$ cat config.mk
export PLATFORM = ihp-sg13g2
export DESIGN_NAME = reg_list_sequencer_flat
export DESIGN_NICKNAME = d
export VERILOG_FILES = /design/src/rtl/reg_list_sequencer_if.sv /design/src/rtl/reg_list_sequencer.sv /design/src/flat_wrapper.sv
export SDC_FILE = /design/constraint.sdc
export NUM_CORES = 1
export LEC_CHECK = 0
export BUFFER_PORTS_ARGS = -buffer_cell sg13g2_buf_4
export CAP_MARGIN = 15
export CORE_MARGIN = 20
export CORE_UTILIZATION = 45
export CTS_BUF_LIST = sg13g2_buf_4
export CTS_CLUSTER_SIZE = 5
export DETAILED_ROUTE_END_ITERATION = 7
export GPL_ROUTABILITY_DRIVEN = 0
export PLACE_DENSITY_LB_ADDON = 0.12
export SLEW_MARGIN = 20
export SYNTH_ARGS = -nofsm -noshare
export SYNTH_HDL_FRONTEND = slang
export SYNTH_SLANG_ARGS = --single-unit
$ cat constraint.sdc
create_clock -name i_clk -period 2.3 [get_ports i_clk]
set_input_delay 0.115 -clock i_clk [delete_from_list [all_inputs] [get_ports i_clk]]
set_output_delay 0.115 -clock i_clk [all_outputs]
set_load 0.01 [all_outputs]
$ cat src/rtl/reg_list_sequencer_if.sv
// Handshake bundle between the instruction decoder (master) and the
// register-list sequencer (slave). Parameters must match the sequencer's.
interface reg_list_sequencer_if #(
  parameter int WIDTH = 16,
  parameter int IDX_W = 4
);
  logic             i_start;
  logic [WIDTH-1:0] i_code;
  logic             i_order;
  logic             i_flush;
  logic             i_ready;
  logic             o_busy;
  logic             o_valid;
  logic [IDX_W-1:0] o_index;
  logic             o_first;
  logic             o_last;
  logic             o_done;
  logic             o_empty;
  logic [IDX_W:0]   o_remaining;

  modport master (
    output i_start, i_code, i_order, i_flush, i_ready,
    input  o_busy, o_valid, o_index, o_first, o_last, o_done, o_empty, o_remaining
  );

  modport slave (
    input  i_start, i_code, i_order, i_flush, i_ready,
    output o_busy, o_valid, o_index, o_first, o_last, o_done, o_empty, o_remaining
  );
endinterface

$ cat src/rtl/reg_list_sequencer.sv
// Register-list sequencer: latches an LDM/STM-style bitmap and emits the index
// of each set bit, one per accepted beat, ascending (LSB first) or descending.
// Optional beat counter on o_remaining: define REG_LIST_SEQUENCER_COUNT_EN.
module reg_list_sequencer #(
  parameter int WIDTH = 16,
  parameter int IDX_W = 4
) (
  input logic                 i_clk,
  input logic                 i_rst_n,
  reg_list_sequencer_if.slave bus
);

  typedef enum logic {ST_IDLE = 1'b0, ST_RUN = 1'b1} state_t;

  localparam logic [WIDTH-1:0] ONE = {{(WIDTH-1){1'b0}}, 1'b1};

  state_t           r_state, w_state_nxt;
  logic [WIDTH-1:0] r_map, w_map_nxt;
  logic             r_order, w_order_nxt;
  logic             r_first, w_first_nxt;
  logic             r_done, w_done_nxt;
  logic             r_empty, w_empty_nxt;
  logic [IDX_W-1:0] w_index;
  logic [WIDTH-1:0] w_onehot;
  logic             w_last;

  // Lowest set bit position; the last assignment in the loop wins.
  function automatic logic [IDX_W-1:0] f_lowest(input logic [WIDTH-1:0] m);
    logic [IDX_W-1:0] r;
    r = '0;
    for (int k = WIDTH - 1; k >= 0; k--) begin
      if (m[k]) r = IDX_W'(k);
    end
    return r;
  endfunction

  // Highest set bit position; the last assignment in the loop wins.
  function automatic logic [IDX_W-1:0] f_highest(input logic [WIDTH-1:0] m);
    logic [IDX_W-1:0] r;
    r = '0;
    for (int k = 0; k < WIDTH; k++) begin
      if (m[k]) r = IDX_W'(k);
    end
    return r;
  endfunction

  // Current beat comes straight from the held bitmap, so no extra pipeline stage.
  assign w_index  = r_order ? f_lowest(r_map) : f_highest(r_map);
  assign w_onehot = ONE << w_index;
  // Exactly one bit left: non-zero and clearing the lowest bit leaves nothing.
  assign w_last   = (r_map != '0) && ((r_map & (r_map - ONE)) == '0);

  // Next-state and next-register computation; flush overrides everything.
  always_comb begin
    w_state_nxt = r_state;
    w_map_nxt   = r_map;
    w_order_nxt = r_order;
    w_first_nxt = r_first;
    w_done_nxt  = 1'b0;
    w_empty_nxt = 1'b0;
    if (bus.i_flush) begin
      w_state_nxt = ST_IDLE;
      w_map_nxt   = '0;
      w_first_nxt = 1'b0;
    end else begin
      case (r_state)
        ST_IDLE: begin
          if (bus.i_start) begin
            if (bus.i_code != '0) begin
              w_state_nxt = ST_RUN;
              w_map_nxt   = bus.i_code;
              w_order_nxt = bus.i_order;
              w_first_nxt = 1'b1;
            end else begin
              // Empty list completes immediately without issuing beats.
              w_done_nxt  = 1'b1;
              w_empty_nxt = 1'b1;
            end
          end else begin
            w_state_nxt = ST_IDLE;
          end
        end
        ST_RUN: begin
          if (bus.i_ready) begin
            w_map_nxt   = r_map & ~w_onehot;
            w_first_nxt = 1'b0;
            if (w_last) begin
              w_state_nxt = ST_IDLE;
              w_done_nxt  = 1'b1;
            end else begin
              w_state_nxt = ST_RUN;
            end
          end else begin
            w_state_nxt = ST_RUN;
          end
        end
        default: begin
          w_state_nxt = ST_IDLE;
          w_map_nxt   = '0;
          w_first_nxt = 1'b0;
        end
      endcase
    end
  end

  // State and held-list registers.
  always_ff @(posedge i_clk or negedge i_rst_n) begin
    if (!i_rst_n) begin
      r_state <= ST_IDLE;
      r_map   <= '0;
      r_order <= 1'b0;
      r_first <= 1'b0;
      r_done  <= 1'b0;
      r_empty <= 1'b0;
    end else begin
      r_state <= w_state_nxt;
      r_map   <= w_map_nxt;
      r_order <= w_order_nxt;
      r_first <= w_first_nxt;
      r_done  <= w_done_nxt;
      r_empty <= w_empty_nxt;
    end
  end

  assign bus.o_busy  = (r_state == ST_RUN);
  assign bus.o_valid = (r_state == ST_RUN);
  assign bus.o_index = w_index;
  assign bus.o_first = r_first;
  assign bus.o_last  = w_last;
  assign bus.o_done  = r_done;
  assign bus.o_empty = r_empty;

`ifdef REG_LIST_SEQUENCER_COUNT_EN
  logic [IDX_W:0] r_cnt;
  logic           w_load;
  logic           w_accept;

  // Number of set bits in the incoming list.
  function automatic logic [IDX_W:0] f_popcount(input logic [WIDTH-1:0] m);
    logic [IDX_W:0] c;
    c = '0;
    for (int k = 0; k < WIDTH; k++) begin
      c = c + {{IDX_W{1'b0}}, m[k]};
    end
    return c;
  endfunction

  assign w_load   = (r_state == ST_IDLE) && bus.i_start && !bus.i_flush && (bus.i_code != '0);
  assign w_accept = (r_state == ST_RUN) && bus.i_ready && !bus.i_flush;

  // Beats-left counter; reaches zero exactly when the last beat is taken.
  always_ff @(posedge i_clk or negedge i_rst_n) begin
    if (!i_rst_n) begin
      r_cnt <= '0;
    end else if (bus.i_flush) begin
      r_cnt <= '0;
    end else if (w_load) begin
      r_cnt <= f_popcount(bus.i_code);
    end else if (w_accept) begin
      r_cnt <= r_cnt - {{IDX_W{1'b0}}, 1'b1};
    end else begin
      r_cnt <= r_cnt;
    end
  end

  assign bus.o_remaining = r_cnt;
`else
  assign bus.o_remaining = '0;
`endif

endmodule
$ cat src/flat_wrapper.sv
// flat-port wrapper written by rule: the top's interface ports become plain ports
module reg_list_sequencer_flat 
#(
  parameter int WIDTH = 16,
  parameter int IDX_W = 4
)
  (i_clk, i_rst_n, bus_i_start, bus_i_code, bus_i_order, bus_i_flush, bus_i_ready, bus_o_busy, bus_o_valid, bus_o_index, bus_o_first, bus_o_last, bus_o_done, bus_o_empty, bus_o_remaining);
  reg_list_sequencer_if #(.WIDTH(WIDTH), .IDX_W(IDX_W)) bus_i ();
  input logic i_clk;
  input logic i_rst_n;
  input wire logic [$bits(bus_i.i_start)-1:0] bus_i_start;
  input wire logic [$bits(bus_i.i_code)-1:0] bus_i_code;
  input wire logic [$bits(bus_i.i_order)-1:0] bus_i_order;
  input wire logic [$bits(bus_i.i_flush)-1:0] bus_i_flush;
  input wire logic [$bits(bus_i.i_ready)-1:0] bus_i_ready;
  output wire logic [$bits(bus_i.o_busy)-1:0] bus_o_busy;
  output wire logic [$bits(bus_i.o_valid)-1:0] bus_o_valid;
  output wire logic [$bits(bus_i.o_index)-1:0] bus_o_index;
  output wire logic [$bits(bus_i.o_first)-1:0] bus_o_first;
  output wire logic [$bits(bus_i.o_last)-1:0] bus_o_last;
  output wire logic [$bits(bus_i.o_done)-1:0] bus_o_done;
  output wire logic [$bits(bus_i.o_empty)-1:0] bus_o_empty;
  output wire logic [$bits(bus_i.o_remaining)-1:0] bus_o_remaining;
  assign bus_i.i_start = bus_i_start;
  assign bus_i.i_code = bus_i_code;
  assign bus_i.i_order = bus_i_order;
  assign bus_i.i_flush = bus_i_flush;
  assign bus_i.i_ready = bus_i_ready;
  assign bus_o_busy = bus_i.o_busy;
  assign bus_o_valid = bus_i.o_valid;
  assign bus_o_index = bus_i.o_index;
  assign bus_o_first = bus_i.o_first;
  assign bus_o_last = bus_i.o_last;
  assign bus_o_done = bus_i.o_done;
  assign bus_o_empty = bus_i.o_empty;
  assign bus_o_remaining = bus_i.o_remaining;
  reg_list_sequencer #(.WIDTH(WIDTH), .IDX_W(IDX_W)) u_core (.i_clk(i_clk), .i_rst_n(i_rst_n), .bus(bus_i));
endmodule
==> key figures, run 1 <==
Global routing
  • Global Route Usage Sum: 6.68%
  • Global-route wire length before repair: 11400 um
  • Pin count of the biggest net entering global routing: 9
  • Initial antenna violation count: 0
  • Vias in the first global route: 1834
  • Grt ovf: 0

Worst setup path
  • Startpoint type of the worst setup path: flip-flop
  • Cell Chain, Critical Path: buf_1, nor4_2, and3_1, a221oi_1, nor4_2, buf_4
  • Worst r2r path cells: 7
  • R2r startpoint: u_core.r_map[2]
  • Worst R2R Setup Slack: 790 ps
  • Element type at the critical path end: primary output
  • Critical path data required time: 2180 ps
  • Data arrival time of the worst path: 1540 ps
  • Crit path kind: reg -> out
  • Most frequent CP cell: nor4_2
  • CP max FO: 7
  • Reg2Reg Capture Point: u_core.bus.o_done
  • CP delay by family, top: simple AND/OR/NAND/NOR gates
  • Worst path bufs/invs: 2
  • Slowest CP cell: nor4_2
  • Slowest stage delay, CP: 290 ps

CTS
  • H-tree level count: 2
  • Hold_buf cts: 0
  • TritonCTS clock tree: built
  • Clk Latency, worst-skew pair: 190 ps
  • Clk slew on worst S/H paths: 50 ps
  • # clock sinks: 21
  • CTS buffer count: 5
  • Root buf cell: buf_4
  • # Post-CTS Setup Buffers: 0
  • Longest Clk Path Bufs: 2
  • Post_cts resized: 0

STA
  • Max-fanout violation count: 0
  • Final Skew: 6.51 ps
  • Worst rel slew slack: 85.0%
  • Setup TNS: 0 ps
  • Fin worst setup slack: 640 ps
  • Max Freq: 602 MHz
  • Count of final setup violators: 0
  • Final Max Slew Viols: 0
  • Post-route minimum period: 1660 ps
  • Fin crit share: 72.2%
  • Final Hold Viols: 0
  • RSZ-0062 raised after global routing: false
  • Worst slew pin tran: 377 ps

Layout
  • # nets final: 289
  • Fill cell count: 413
  • Area occupied by multi-input gates: 1790 sq um
  • Area growth from synthesis to layout: 14.8%
  • Register area: 1030 sq um
  • Share of layout cells above drive strength 1: 17.9%
  • Number of diodes: 0

Place
  • Port Buf Inserts: 31
  • Dpl hpwl: 5880 um
  • Place WS: 792 ps

Synth
  • Yosys cell types: 34
  • Sequential share of the synthesized area: 33.1%
  • Yosys reg bits: 21
  • Mux cell area share after synthesis: 0%
  • Post-Syn Instances: 226
  • Compound-gate portion of the synthesized area: 22.5%
  • Top cells by area, synth: dfrbpq_1 33%, o21ai_1 6.7%, a22oi_1 6.3%, nand2_1 5.4%, and2_1 5.3%
  • Largest family of logic cells by synthesized area: simple AND/OR/NAND/NOR gates
  • Post-synthesis simple-gate area fraction: 34.3%
  • Dominant cell type by area after synthesis: dfrbpq_1
  • Top_reg_cell synth: dfrbpq_1
  • Syn avg cell area: 13.7 sq um
  • Cell Area, Synth: 3100 sq um
  • Yosys top cell area share: 33.1%
  • Synth warn: 1
  • XOR/XNOR share of the synthesized area: 0.935%
  • Top cells by count, synth: 23 x nand2_1, 23 x o21ai_1, 21 x dfrbpq_1

Route
  • Routed wl Metal3: 3390 um
  • Wire length on Metal4: 212 um
  • Starting DRT DRC Count: 97
  • Top routing layer used: Metal4
  • Vias post-DR: 1763
  • Post-route ant nets: 0
  • Wire per inst: 27.1 um
  • Remaining DRCs: 0
  • Routed WL: 7250 um
  • DR vias/cell: 6.58
  • Pre-antenna DRT Iters: 4
  • Metal2 WL: 3650 um

Floorplanning
  • Ports: 37
  • Die X: 123 um
  • Die footprint: 15100 sq um
  • Tap cells: 0
  • Site Rows: 21
  • Initial Utilization: 47.4%
  • Die height: 123 um
  • Core Area: 6550 sq um

Hold path
  • WHS Path Cells: 2
  • Hold_sp: bus_i_flush
  • Hold-critical path endpoint: u_core.bus.o_first
  • Hold Path Class: in -> reg

Power and ir drop
  • P_leak: 199 nW
  • PD cells: 364 nW/um^2
  • Total Power: 1.30 mW
  • Max IR drop VDD: 3520 uV

Flow run
  • Maxcap violations: 0

Run status
  • Run status: finished, final reports clean
per-stage QoR:
stage               instance area, sq um  util [%]  instances  hold slack [ps]
floorplan                           3130         -        230              168
global route                        3560      54.4        268             50.1
CTS                                 3560      54.4        268             57.0
finish                              3560      54.4        268             59.2
global placement                    3470      53.0        260              261
detailed placement                  3470      53.0        260              262
per-layer routing:
| layer | vias up | track usage [%] |
|---|---|---|
| Metal4 | 0 | 0 |
| Metal5 | - | 0 |
| Metal1 | 910 | - |
| Metal2 | 811 | 16.5 |
| Metal3 | 42 | 10.9 |
logic make-up after synthesis:
group / Yosys count
AO/OA/AOI/OAI: 66
flip-flops: 21
AND/OR/NAND/NOR: 110
XOR/XNOR: 2
buffers and inverters: 26
other: 1
cell type report:
cell class,instances,share of cell area [%]
multi-input combinational,178,50.3
sequential,21,28.9
timing repair buffer,48,16.1
clock buffer,5,2.04
inverter,8,1.22
tie,5,1.02
clock inverter,3,0.458
worst max-delay path by stage:
stage,slack [ps],cells after the start,start,end
detailed placement,790,7,u_core.r_map[2],u_core.bus.o_done
floorplan,1030,8,u_core.r_map[5],u_core.bus.o_busy
finish,640,6,u_core.r_map[2],bus_o_last
global placement,780,7,u_core.r_map[2],u_core.bus.o_done
global route,510,6,u_core.r_map[2],bus_o_last
CTS,620,6,u_core.r_map[2],bus_o_last
power by group:
group,internal (mW),switching (mW)
combinational,0.236,0.286
sequential,0.554,0.0508
clock,0.0841,0.0876
sequential cells by signal, indices dropped and copies added (netlist names):
name / flops
u_core.bus.o_done: 1
u_core.r_order: 1
u_core.bus.o_first: 1
u_core.bus.o_busy: 1
u_core.r_map: 16
u_core.bus.o_empty: 1
cell usage in the layout (no fill, tap or decap), types with 11 or more instances in the layout:
cell type	Yosys	final
buf_4	4	36
dfrbpq_1	21	21
buf_1	6	17
and2_1	18	18
a22oi_1	18	18
nand2_1	23	23
nor2_1	13	13
a21oi_1	12	12
o21ai_1	23	23
inv_1	8	11
Power figures use the tool's default switching activity.
==> run 2: changes to the inputs <==
==> constraint.sdc (replaced) <==
create_clock -name i_clk -period 1.65 [get_ports i_clk]
set_input_delay 0.0825 -clock i_clk [delete_from_list [all_inputs] [get_ports i_clk]]
set_output_delay 0.0825 -clock i_clk [all_outputs]
set_load 0.01 [all_outputs]
==> run 2 against run 1 <==
Register-to-register slack lost 640 ps. First-iteration DRC count shrank 12%. Cell count grew 4.1%. Utilization grew 1.4 points. Critical path type unchanged. Flip-flop and latch count is the same. Largest cell class unchanged. Clock power grew 37%. Clock skew shrank 1.5 ps. Highest routed layer unchanged. Sequential share of layout area shrank 0.65 points. Power grew 43%.
==> key figures, run 2 (synthesized netlist as in run 1, its figures left out) <==
Worst setup path
  • Startpoint type of the worst setup path: flip-flop (unchanged)
  • Worst path bufs/invs: 2 (unchanged)
  • Data arrival time of the worst path: 1450 ps (was 1540 ps)
  • Element type at the critical path end: primary output (unchanged)
  • Crit path kind: reg -> out (unchanged)
  • Slowest CP cell: nor4_2 (unchanged)
  • Most frequent CP cell: nor4_2 (unchanged)
  • Slowest stage delay, CP: 250 ps (was 290 ps)
  • CP max FO: 6 (was 7)
  • Cell Chain, Critical Path: buf_1, nor4_2, and3_1, a221oi_1, nor4_2, buf_4 (unchanged)
  • Critical path data required time: 1570 ps (was 2180 ps)
  • CP delay by family, top: simple AND/OR/NAND/NOR gates (unchanged)
  • Worst R2R Setup Slack: 150 ps (was 790 ps)

Layout
  • Fill cell count: 408 (was 413)
  • Max reg flops: 16 (unchanged)
  • Area growth from synthesis to layout: 17.7% (was 14.8%)
  • Reg with most FFs: u_core.r_map (unchanged)
  • Commonest non-fill, non-tap cell in the layout: buf_4 (unchanged)
  • Most frequent cells in the layout: 36 x buf_4, 24 x buf_1, 23 x o21ai_1, 23 x nand2_1, 20 x dfrbpq_1 (was 36 x buf_4, 23 x o21ai_1, 23 x nand2_1)
  • Share of layout cells above drive strength 1: 19.0% (was 17.9%)
  • Number of diodes: 0 (unchanged)
  • # nets final: 300 (was 289)

STA
  • Hold Slack: 28.5 ps (was 59.2 ps)
  • Max-fanout violation count: 0 (unchanged)
  • Count of final setup violators: 0 (unchanged)
  • Post-route minimum period: 1530 ps
  • Max Freq: 654 MHz
  • Worst rel slew slack: 87.9% (was 85.0%)
  • Fin crit share: 92.7%
  • Final Skew: 4.99 ps (was 6.51 ps)
  • Worst slew pin tran: 305 ps (was 377 ps)
  • Final Max Slew Viols: 0 (unchanged)
  • RSZ-0062 raised after global routing: false (unchanged)
  • Setup TNS: 0 ps (unchanged)
  • Final Hold Viols: 0 (unchanged)

Global routing
  • Grt ovf: 0 (unchanged)
  • Pin count of the biggest net entering global routing: 9 (unchanged)
  • Vias in the first global route: 1818 (was 1834)
  • Global-route wire length before repair: 11900 um (was 11400 um)
  • Initial antenna violation count: 0 (unchanged)
  • Global Route Usage Sum: 6.99% (was 6.68%)

CTS
  • Clk slew on worst S/H paths: 40 ps (was 50 ps)
  • H-tree level count: 2 (unchanged)
  • CTS buffer count: 5 (unchanged)
  • Root buf cell: buf_4 (unchanged)
  • # clock sinks: 21 (unchanged)
  • TritonCTS clock tree: built (unchanged)
  • Longest Clk Path Bufs: 2 (unchanged)
  • Clk Latency, worst-skew pair: 190 ps (about the same)

Power and ir drop
  • P_leak: 194 nW (was 199 nW)
  • PD cells: 510 nW/um^2 (was 364 nW/um^2)
  • Max IR drop VDD: 8420 uV (was 3520 uV)

Route
  • Wire per inst: 27.9 um (was 27.1 um)
  • Routed WL: 7800 um (was 7250 um)
  • Remaining DRCs: 0 (unchanged)
  • DR vias/cell: 6.47 (was 6.58)
  • Post-route ant nets: 0 (unchanged)
  • Pre-antenna DRT Iters: 4 (unchanged)
  • Vias post-DR: 1804 (was 1763)
  • Starting DRT DRC Count: 85 (was 97)

Floorplanning
  • Die height: 123 um (unchanged)
  • Die footprint: 15100 sq um (unchanged)
  • Tap cells: 0 (unchanged)
  • Core Area: 6550 sq um (unchanged)
  • Initial Utilization: 47.4% (unchanged)
  • Ports: 37 (unchanged)
  • Site Rows: 21 (unchanged)
  • Die X: 123 um (unchanged)

Run status
  • Run status: finished, final reports clean (unchanged)

Place
  • Dpl hpwl: 6380 um (was 5880 um)
  • Port Buf Inserts: 31 (unchanged)

Flow run
  • Maxcap violations: 0 (unchanged)

Hold path
  • Hold Path Class: in -> reg (unchanged)
run 2: changes by cell type in the layout (fill, tap and decap cells not counted), sizes merged:
cell	delta
buf	+11
run 2: worst paths after layout:
kind | from | endpoint | depth (start not counted)
worst max-delay path | u_core.r_map[5] | bus_o_last | 6
worst min-delay path | bus_i_flush | u_core.bus.o_first | 2
worst max register to register | u_core.r_map[5] | u_core.bus.o_busy | 8
worst min register to register | u_core.r_map[1] | u_core.r_map[1] | 2
max in group asynchronous | i_rst_n | u_core.r_map[10] | 3
min in group asynchronous | i_rst_n | u_core.bus.o_empty | 1
run 2: through the flow:
stage / utilization (%) / setup WS (ps) / total power [mW] / area, sq um / instances
5_1_grt: 55.7 / 4.30 / 1.96 / 3650 / 279
3_3_place_gp: 53.9 / 148 / 1.60 / 3530 / 267
2_1_floorplan: - / 384 / 1.34 / 3130 / 230
6_report: 55.7 / 121 / 1.86 / 3650 / 279
3_5_place_dp: 53.9 / 93.0 / 1.60 / 3530 / 267
4_1_cts: 55.3 / 70.9 / 1.83 / 3620 / 275
run 2: metal layers:
layer	routed length [um]	vias to the layer above	track usage, %
Metal1	-	933	-
Metal2	4360	849	18.1
Metal3	3350	22	10.8
Metal4	83	0	0
Metal5	0	-	0
run 2: power breakdown:
group | switching (mW) | total (mW) | internal [mW]
sequential | 0.0758 | 0.849 | 0.773
clock | 0.118 | 0.235 | 0.117
combinational | 0.426 | 0.779 | 0.353
total | 0.619 | 1.86 | 1.24
run 2: final cells by class:
| type | instances | area (sq um) | area share [%] |
|---|---|---|---|
| timing repair buffer | 59 | 660 | 18.1 |
| sequential | 21 | 1030 | 28.2 |
| inverter | 8 | 43.5 | 1.19 |
| clock buffer | 5 | 72.6 | 1.99 |
| tie | 5 | 36.3 | 0.994 |
| multi-input combinational | 178 | 1790 | 49.1 |
| clock inverter | 3 | 16.3 | 0.447 |
run 2: timing repair:
| action | CTS | global route |
|---|---|---|
| hold buffers | 0 | 0 |
| setup endpoints to repair | 0 | 2 |
| resized for setup | 0 | 1 |
| setup buffers | 0 | 4 |
==> run 3: changes to the inputs <==
--- a/config.mk
+++ b/config.mk
@@ -5,6 +5,7 @@
 export SDC_FILE = /design/constraint.sdc
 export NUM_CORES = 1
 export LEC_CHECK = 0
+export ABC_AREA = 1
 export BUFFER_PORTS_ARGS = -buffer_cell sg13g2_buf_4
 export CAP_MARGIN = 15
 export CORE_MARGIN = 20
==> constraint.sdc (replaced) <==
create_clock -name i_clk -period 1.9 [get_ports i_clk]
set_input_delay 0.095 -clock i_clk [delete_from_list [all_inputs] [get_ports i_clk]]
set_output_delay 0.095 -clock i_clk [all_outputs]
set_load 0.01 [all_outputs]
==> run 3 against run 2 <==
Critical endpoint unchanged. Combinational power decreased by 35%. Worst setup slack improved by 210 ps. Synthesized cell count increased by 15%.
==> key figures, run 3 <==
Global routing
  • Grt ovf: 0 (unchanged)
  • Grt Metal2 use: 16.2% (was 18.1%)
  • Vias in the first global route: 1837 (was 1818)
  • Grt Metal3 use: 11.5% (was 10.8%)
  • Initial antenna violation count: 0 (unchanged)
  • Global-route wire length before repair: 11000 um (was 11900 um)
  • Global Route Usage Sum: 6.80% (was 6.99%)
  • Grt peak-use layer: Metal2 (unchanged)
  • GR Metal4 Demand/Resource: 0% (unchanged)
  • Pin count of the biggest net entering global routing: 9 (unchanged)

Route
  • DR vias/cell: 5.87 (was 6.47)
  • Metal2 WL: 3550 um (was 4360 um)
  • Post-route ant nets: 0 (unchanged)
  • Vias post-DR: 1790 (was 1804)
  • Wire length on Metal4: 171 um (was 83 um)
  • Remaining DRCs: 0 (unchanged)
  • Pre-antenna DRT Iters: 4 (unchanged)
  • Starting DRT DRC Count: 71 (was 85)
  • Routed wl Metal3: 3220 um (was 3350 um)
  • Wire per inst: 22.8 um (was 27.9 um)
  • Routed WL: 6950 um (was 7800 um)

Worst setup path
  • Crit path kind: reg -> out (unchanged)
  • Element type at the critical path end: primary output (unchanged)
  • CP max FO: 6 (unchanged)
  • Critical path data required time: 1800 ps (was 1570 ps)
  • Startpoint type of the worst setup path: flip-flop (unchanged)
  • Worst R2R Setup Slack: 380 ps (was 150 ps)
  • Data arrival time of the worst path: 1470 ps (was 1450 ps)

Layout
  • # nets final: 326 (was 300)
  • Area growth from synthesis to layout: 18.8% (was 17.7%)
  • Number of diodes: 0 (unchanged)
  • Most frequent cells in the layout: 46 x nand2_1, 44 x nor2_1, 39 x a21oi_1 (was 36 x buf_4, 24 x buf_1, 23 x o21ai_1, 23 x nand2_1, 20 x dfrbpq_1)
  • Commonest non-fill, non-tap cell in the layout: nand2_1 (was buf_4)
  • Fill cell count: 400 (was 408)
  • Reg with most FFs: u_core.r_map (unchanged)
  • Share of layout cells above drive strength 1: 22.6% (was 19.0%)
  • Layout Cells excl Fill: 305 (was 279)
  • Max reg flops: 16 (unchanged)

STA
  • Final Skew: 4.53 ps (was 4.99 ps)
  • Post-route minimum period: 1560 ps
  • RSZ-0062 raised after global routing: false (unchanged)
  • Count of final setup violators: 0 (unchanged)
  • Max-fanout violation count: 0 (unchanged)
  • Max Freq: 639 MHz
  • Final Max Slew Viols: 0 (unchanged)
  • Fin crit share: 82.4%
  • Worst rel slew slack: 90.2% (was 87.9%)
  • Setup TNS: 0 ps (unchanged)
  • Final Hold Viols: 0 (unchanged)
  • Worst slew pin tran: 246 ps (was 305 ps)

Synth
  • Post-Syn Instances: 259 (was 226)
  • Yosys top cell area share: 33.7% (was 33.1%)
  • Top_reg_cell synth: dfrbpq_1 (unchanged)
  • Syn avg cell area: 11.8 sq um (was 13.7 sq um)
  • Cell Area, Synth: 3050 sq um (was 3100 sq um)
  • Yosys cell types: 25 (was 34)
  • Synth warn: 1 (unchanged)
  • Top cells by area, synth: dfrbpq_1 34%, a21oi_1 12%, nand2_1 11%, nor2_1 10%, nand2_2 4.3% (was dfrbpq_1 33%, o21ai_1 6.7%, a22oi_1 6.3%, nand2_1 5.4%, and2_1 5.3%)
  • Top cells by count, synth: 46 x nand2_1, 44 x nor2_1, 39 x a21oi_1 (was 23 x nand2_1, 23 x o21ai_1, 21 x dfrbpq_1)
  • Sequential share of the synthesized area: 33.7% (was 33.1%)
  • Most numerous cell in the Yosys netlist: nand2_1
  • Dominant cell type by area after synthesis: dfrbpq_1 (unchanged)
  • Yosys reg bits: 21 (unchanged)

Hold path
  • Hold Path Class: in -> async (was in -> reg)

CTS
  • # Post-CTS Setup Buffers: 0 (unchanged)
  • Longest Clk Path Bufs: 2 (unchanged)
  • # clock sinks: 21 (unchanged)
  • CTS buffer count: 5 (unchanged)
  • Hold_buf cts: 0 (unchanged)
  • Post_cts resized: 0 (unchanged)
  • Clk slew on worst S/H paths: 50 ps (was 40 ps)
  • H-tree level count: 2 (unchanged)
  • Root buf cell: buf_4 (unchanged)
  • Clk Latency, worst-skew pair: 190 ps (about the same)
  • TritonCTS clock tree: built (unchanged)

Power and ir drop
  • PD cells: 395 nW/um^2 (was 510 nW/um^2)
  • Max IR drop VDD: 5040 uV (was 8420 uV)
  • P_leak: 195 nW (was 194 nW)

Floorplanning
  • Die footprint: 15000 sq um (was 15100 sq um)
  • Site Rows: 21 (unchanged)
  • Ports: 37 (unchanged)
  • Die height: 122 um (was 123 um)
  • Core Area: 6520 sq um (was 6550 sq um)
  • Tap cells: 0 (unchanged)
  • Die X: 122 um (was 123 um)
  • Initial Utilization: 46.8% (was 47.4%)

Run status
  • Run status: finished, final reports clean (unchanged)

Place
  • Dpl hpwl: 5860 um (was 6380 um)
  • Cells after DPL: 297 (was 267)
  • Port Buf Inserts: 31 (unchanged)

Flow run
  • Maxcap violations: 0 (unchanged)
[run 3: cell count changes after synthesis, moves of 12 or more]
cell,delta
nor2_1,+31
a21oi_1,+27
nand2_1,+23
and2_1,-18
a22oi_1,-16
o21ai_1,-15
inv_1,+12
nand2_2,+12
[run 3: critical path: stages, from the launching register on]
cell and delay [ps]:
dfrbpq_1 220, inv_4 40, nand2_1 140, nor2_2 110, inv_1 70, nor2_2 120, a21o_1 130, nand4_1 110
nor4_2 190, buf_4 160
[run 3: layer usage]
layer	part of all wire, %	up-vias
Metal3	46	29
Metal1	-	949
Metal5	0	-
Metal4	2.5	0
Metal2	51	812
[run 3: layout make-up]
type,instances,area (sq um),area share [%]
inverters,32,210,5.80
clock buffers,5,72.6,2.00
clock inverters,3,16.3,0.450
tie cells,5,36.3,1.00
repair buffers,46,559,15.4
flip-flops and latches,21,1030,28.4
multi-input cells,193,1700,47.0
[run 3: logic make-up (layout without fill, tap and decap cells)]
logic type | count (synthesis) | in the layout | share of synthesized area, %
compound gates | 58 | 58 | 18.7
simple gates | 135 | 135 | 37.2
other cells | 1 | 5 | 0.238
flops | 21 | 21 | 33.7
buf+inv | 44 | 86 | 10.2
[run 3: path summary, 6_finish.rpt]
check                                   start            endpoint  cells after the start
hold reg to reg            u_core.bus.o_first  u_core.bus.o_first                      2
hold / removal                        i_rst_n   u_core.bus.o_done                      1
max in group asynchronous             i_rst_n     u_core.r_map[3]                      3
setup reg to reg              u_core.r_map[2]     u_core.r_map[8]                     21
min in group i_clk                bus_i_order      u_core.r_order                      3
setup / recovery              u_core.r_map[4]          bus_o_last                      9
[run 3: report_power, final]
| part | switching (mW) | internal [mW] |
|---|---|---|
| Sequential | 0.0464 | 0.676 |
| Clock | 0.103 | 0.102 |
| Combinational | 0.317 | 0.190 |
[run 3: per-stage QoR]
step	util (%)	hold slack [ps]	worst slack [ps]	power, mW	area [sq um]
floorplan	-	192	588	1.06	3080
global placement	54.3	276	402	1.23	3540
detailed placement	54.3	276	377	1.23	3540
CTS	55.7	70.4	337	1.44	3630
global route	55.7	71.5	204	1.52	3630
finish	55.7	80.5	335	1.43	3630
